===== src/rtl/br_lite_inject_arb.sv =====
// Local injection arbiter for the broadcast router.
// Picks one of NREQ local requesters round-robin, stamps the flit with this
// PE's sequential address and a running id, and runs the req/ack handshake
// with the router's local input port. It accepts both the single-cycle ack
// and the ack that is held until req drops.

package br_lite_pkg;

  localparam int BR_ID_W = 4;

  typedef logic [1:0] br_svc_t;

  localparam br_svc_t BR_SVC_ALL   = 2'd0;
  localparam br_svc_t BR_SVC_WRITE = 2'd1;
  localparam br_svc_t BR_SVC_CLEAR = 2'd2;
  localparam br_svc_t BR_SVC_READ  = 2'd3;

  typedef struct packed {
    br_svc_t              service;
    logic [15:0]          seq_source;
    logic [BR_ID_W-1:0]   id;
    logic [31:0]          data;
  } br_data_t;

endpackage

module br_lite_inject_arb
  import br_lite_pkg::*;
#(
  parameter logic [15:0] SEQ_ADDRESS = 16'd0,
  parameter int          NREQ        = 4
) (
  input  logic                 clk_i,
  input  logic                 rst_i,
  input  logic [NREQ-1:0]      in_valid_i,
  input  br_data_t [NREQ-1:0]  in_flit_i,
  output logic [NREQ-1:0]      in_ready_o,
  output logic [NREQ-1:0]      err_o,
  output logic [NREQ-1:0]      sent_o,
  input  logic                 local_busy_i,
  output br_data_t             flit_o,
  output logic                 req_o,
  input  logic                 ack_i
);

  localparam int GW = (NREQ > 1) ? $clog2(NREQ) : 1;

  typedef enum logic [1:0] {
    IDLE,
    ARB,
    REQ,
    RELEASE
  } state_t;

  state_t             state_reg, state_next;
  logic [GW-1:0]      last_grant_reg, last_grant_next;
  logic [GW-1:0]      grant_reg, grant_next;
  logic [BR_ID_W-1:0] id_cnt_reg, id_cnt_next;
  br_data_t           flit_reg, flit_next;

  // Round-robin search: rotate the valid vector so that bit 0 is the index
  // just after the last grant; the first set bit is then the winner. The
  // shift amount is one bit wider than an index so last_grant+1 == NREQ
  // does not wrap to zero when NREQ is a power of two.
  logic [GW:0]        shamt;
  logic [NREQ-1:0]    valid_rot;
  logic               rr_found;
  logic [GW-1:0]      rr_idx;

  assign shamt     = {1'b0, last_grant_reg} + (GW+1)'(1);
  assign valid_rot = NREQ'({in_valid_i, in_valid_i} >> shamt);

  // Pick the first valid requester after last_grant and map it back to its index
  always_comb begin
    rr_found = 1'b0;
    rr_idx   = '0;
    for (int j = 0; j < NREQ; j++) begin
      if (!rr_found && valid_rot[j]) begin
        rr_found = 1'b1;
        rr_idx   = GW'((int'(last_grant_reg) + 1 + j) % NREQ);
      end
    end
  end

  // Next-state logic: arbitration, flit capture, handshake progress
  always_comb begin
    state_next      = state_reg;
    last_grant_next = last_grant_reg;
    grant_next      = grant_reg;
    id_cnt_next     = id_cnt_reg;
    flit_next       = flit_reg;
    case (state_reg)
      IDLE: begin
        // A lingering ack from a previous (or reset-aborted) transfer must
        // clear before we start a new one, otherwise it would be taken as
        // the ack for the new flit.
        if ((in_valid_i != '0) && !local_busy_i && !ack_i) begin
          state_next = ARB;
        end
      end
      ARB: begin
        if (rr_found) begin
          last_grant_next = rr_idx;
          grant_next      = rr_idx;
          if (in_flit_i[rr_idx].service == BR_SVC_CLEAR) begin
            // Rejected: consumed with an error, nothing goes to the router.
            state_next = IDLE;
          end else begin
            flit_next            = in_flit_i[rr_idx];
            flit_next.seq_source = SEQ_ADDRESS;
            flit_next.id         = id_cnt_reg;
            state_next           = REQ;
          end
        end else begin
          // Requester withdrew before being served; nothing to do.
          state_next = IDLE;
        end
      end
      REQ: begin
        if (ack_i) begin
          id_cnt_next = id_cnt_reg + BR_ID_W'(1);
          state_next  = RELEASE;
        end
      end
      RELEASE: begin
        // Wait out a held ack so it is not mistaken for the next one.
        if (!ack_i) begin
          state_next = IDLE;
        end
      end
      default: state_next = IDLE;
    endcase
  end

  // State and datapath registers; reset makes requester 0 win first
  always_ff @(posedge clk_i) begin
    if (rst_i) begin
      state_reg      <= IDLE;
      last_grant_reg <= GW'(NREQ - 1);
      grant_reg      <= '0;
      id_cnt_reg     <= '0;
      flit_reg       <= '0;
    end else begin
      state_reg      <= state_next;
      last_grant_reg <= last_grant_next;
      grant_reg      <= grant_next;
      id_cnt_reg     <= id_cnt_next;
      flit_reg       <= flit_next;
    end
  end

  assign req_o  = (state_reg == REQ);
  assign flit_o = flit_reg;

  // Per-requester pulses. ready/err are only ever raised during the single
  // ARB cycle and sent only during REQ with ack, each for the granted index.
  generate
    for (genvar gi = 0; gi < NREQ; gi++) begin : g_pulse
      assign in_ready_o[gi] = (state_reg == ARB) && rr_found && (rr_idx == GW'(gi));
      assign err_o[gi]      = in_ready_o[gi] && (in_flit_i[gi].service == BR_SVC_CLEAR);
      assign sent_o[gi]     = (state_reg == REQ) && ack_i && (grant_reg == GW'(gi));
    end
  endgenerate

endmodule


===== config.mk =====
export PLATFORM = asap7
export DESIGN_NAME = br_lite_inject_arb
export DESIGN_NICKNAME = d
export VERILOG_FILES = /design/src/rtl/br_lite_inject_arb.sv
export SDC_FILE = /design/constraint.sdc
export NUM_CORES = 1
export LEC_CHECK = 0
export BUFFER_PORTS_ARGS = -buffer_cell BUFx2_ASAP7_75t_R
export CAP_MARGIN = 20
export CORE_UTILIZATION = 45
export CORNER = WC
export CTS_BUF_LIST = BUFx8_ASAP7_75t_R
export DETAILED_ROUTE_END_ITERATION = 7
export PLACE_DENSITY = 0.89
export SLEW_MARGIN = 20
export SYNTH_ARGS = -nofsm -noshare
export SYNTH_HDL_FRONTEND = slang
export SYNTH_SLANG_ARGS = --single-unit
export TNS_END_PERCENT = 50

===== constraint.sdc =====
# times in ps, capacitances in fF
create_clock -name clk_i -period 1240 [get_ports clk_i]
set_clock_uncertainty 20 [all_clocks]
set_input_delay 124 -clock clk_i [delete_from_list [all_inputs] [get_ports clk_i]]
set_output_delay 124 -clock clk_i [all_outputs]
set_load 0.5 [all_outputs]

==> impl_metrics.py <==
metrics = {
    "run_status": {
        "status": "completed",
    },
    "setup_path": {
        "max_stage_delay_ps": 122,
        "path_cells": "INVx1 > AO22x1 > AOI221x1 > BUFx2 > NOR2x1 > OA21x2 > OR4x1 > BUFx2 > AO21x2",
        "end_kind": "flop",
        "arrival_ps": 774,
        "critPathTopFamily": "buffers and inverters",
        "reg2reg_slack_ps": 511,
        "crit_type": "reg2reg",
        "slowest_stage": "OR4x1",
        "cpMostUsedCell": "BUFx2",
        "cp-start-kind": "flop",
        "cp_num_buf_inv": 3,
        "cp_max_fo": 28,
        "required_ps": 1284,
    },
    "pwr": {
        "seqPwrFrac": 0.379,
        "p_per_area_nw_per_um2": 1560,
        "max-vdd-ir-drop_uv": 845,
        "swShare": 0.290,
        "intPower_uw": 78.3,
        "pwr-share-clk": 0.242,
        "p_comb_frac": 0.379,
        "switchingPower_uw": 32.4,
        "p_leak_uw": 0.951,
    },
    "cts": {
        "insertion_delay_ps": 70,
        "cts_setup_buffers": 0,
        "htree_num_levels": 2,
        "cts_buffer_depth": 2,
        "numCtsBuffers": 5,
        "cts_hold_buf": 0,
        "cts_tree": "built",
        "cts_resized": 0,
        "root_buffer": "BUFx8",
        "clk_pin_slew_ps": 28,
        "cts_sinks": 48,
    },
    "yosys": {
        "avgSynthCellArea_um2": 0.106,
        "synth.top_cell.area_share": 0.241,
        "yosys-top-cells-area": "DFFHQNx1 24%, AND3x1 22%, BUFx2 7.7%",
        "synthDistinctLibCells": 29,
        "yosysWarningCount": 1,
        "ys_ff_latch": 48,
        "synth_top_area_cell": "DFFHQNx1",
        "yosysSeqAreaShare": 0.241,
        "synth_area_um2": 58.1,
        "syn_inst": 550,
    },
    "timing": {
        "rsz0062_at_grt": "false",
        "hold_viol": 0,
        "setup_viol": 0,
        "worstMarginPinSlew_ps": 239,
        "min_period_ps": 729,
        "relSlewSlack": 0.253,
        "drv_slew": 0,
        "clock.fmax_ghz": 1.37,
        "setup_ws_ps": 511,
        "post-route-period-util": 0.588,
        "finalSetupTns_ps": 0,
        "timing.hold.ws_ps": 69.4,
    },
    "grt": {
        "grt_pass1_vias": 5322,
        "grt_usage": 0.101,
        "grt_max_degree": 45,
        "grt-ovfl-total": 0,
        "grt_pass1_wl_um": 2440,
    },
    "route": {
        "num_vias": 5651,
        "drc_errors": 0,
        "drtIter0Drc": 100,
        "avgRoutedWirePerCell_um": 1.98,
        "firstDrtPassIters": 4,
        "drtAntennaViolNets": 0,
        "via_per_inst": 7.18,
        "drt_wl_total_um": 1560,
    },
    "placement": {
        "placed_area_um2": 70.2,
        "pre_cts_ws_ps": 466,
        "port_buffers": 194,
        "place.gp.congestion": 0.556,
        "dpl.hpwl_um": 1180,
        "dp_cells": 777,
    },
    "finish": {
        "nNetsFinal": 928,
        "post-route-cell-area_um2": 71.8,
        "n_antenna_cell": 0,
        "largest_reg_flops": 38,
        "final_cells": 787,
        "drive_gt1_frac": 0.430,
        "area_growth_pct": 23.5,
        "fill_cells": 684,
    },
    "floorplanning": {
        "core_area_um2": 125,
        "fp.dieH_um": 13.4,
        "die-area_um2": 179,
        "ios": 291,
        "start_util": 0.465,
        "rows": 41,
        "chipWidth_um": 13.4,
    },
    "flow_run": {
        "drv_cap": 0,
    },
    "hold_path": {
        "hold_class": "reg2reg",
    },
}
synth_stat cells:
| master | instances |
|---|---|
| OR3x1 | 5 |
| BUFx3 | 9 |
| BUFx2 | 61 |
| OAI21x1 | 5 |
| TIELOx1 | 1 |
| OA21x2 | 9 |
| AO21x2 | 24 |
| AND4x1 | 1 |
| NAND2x1 | 7 |
| OR2x2 | 4 |
| BUFx6f | 4 |
| AND5x1 | 36 |
| AOI211x1 | 4 |
| AO22x1 | 1 |
| NOR3x1 | 1 |
| XNOR2x2 | 1 |
| AOI21x1 | 1 |
| AND2x2 | 45 |
| AOI221x1 | 1 |
| XOR2x2 | 1 |
| OA211x2 | 1 |
| INVx1 | 52 |
| AND3x1 | 145 |
| NOR2x1 | 37 |
| DFFHQNx1 | 48 |
| OA31x2 | 1 |
| AO21x1 | 11 |
| OR4x1 | 33 |
| AO221x1 | 1 |
power by group through the flow:
stage	registers (uW)	logic (uW)	clock network, uW
after floorplan	43.4	33.3	0
after global placement	43.6	41.1	0
after detailed placement	43.7	41.9	0
after CTS	42.4	42.0	27.2
after global routing	42.5	44.4	28.4
final	42.3	42.3	27.0
worst register-to-register path: stages (launching register included):
cell	delay, ps
DFFHQNx1	106
INVx1	40
AO22x1	54
AOI221x1	28
BUFx2	92
NOR2x1	50
OA21x2	47
OR4x1	122
BUFx2	106
AO21x2	59
cell usage in the layout, fill, tap and decap left out, types with 2 or more instances in the layout:
cell type,count
AO21x1,10
AND2x2,45
AND5x1,36
NOR2x1,37
AOI211x1,4
OAI21x1,5
OR2x2,4
AND3x1,145
OA21x2,9
TIELOx1,16
BUFx2,204
BUFx8,7
DFFHQNx1,48
AO21x2,25
BUFx4f,2
INVx1,51
NAND2x1,7
OR3x1,5
OR4x1,33
final cells by class:
| class | count | area, um^2 | area share |
|---|---|---|---|
| tap | 82 | 2.39 | 0.0333 |
| tie | 16 | 0.700 | 0.00975 |
| timing repair buffer | 206 | 15.1 | 0.210 |
| inverter | 52 | 2.29 | 0.0319 |
| clock buffer | 7 | 1.22 | 0.0171 |
| clock inverter | 1 | 0.0729 | 0.00102 |
| sequential | 48 | 14.0 | 0.195 |
| multi-input combinational | 375 | 36.0 | 0.501 |
through the flow:
stage	utilization	total power (uW)
2_1_floorplan	-	76.8
3_3_place_gp	0.562	84.7
3_5_place_dp	0.562	85.5
4_1_cts	0.573	112
5_1_grt	0.574	115
6_report	0.574	112
routing by layer:
layer  vias up  GRT usage  wire (um)
M4         121     0.0517        227
M6           0          0          0
M7           -          0          0
M2        2816      0.204        503
M5           0     0.0401        105
M1        2211          -          -
M3         503      0.202        723
final timing paths:
| check | endpoint | cells after the start | start |
|---|---|---|---|
| worst max-delay path | flit_o[13]$_SDFFE_PP0P_ | 9 | last_grant_reg[1]$_SDFFE_PP1P_ |
| worst min-delay path | flit_o[35]$_SDFFE_PP0P_ | 1 | id_cnt_reg[3]$_SDFFE_PP0P_ |
| worst max register to register | flit_o[13]$_SDFFE_PP0P_ | 9 | last_grant_reg[1]$_SDFFE_PP1P_ |
| worst min register to register | flit_o[35]$_SDFFE_PP0P_ | 1 | id_cnt_reg[3]$_SDFFE_PP0P_ |
kinds of logic (layout without fill, tap and decap cells):
group / after synthesis / after routing / synth area share
and+or+nand+nor: 314 / 314 / 0.501
DFF: 48 / 48 / 0.241
other: 1 / 16 / 0.000753
buffers and inverters: 126 / 266 / 0.139
xor gates and xnor gates: 2 / 2 / 0.00552
AOI/OAI and AO/OA: 59 / 59 / 0.113
Power figures use the tool's default switching activity.
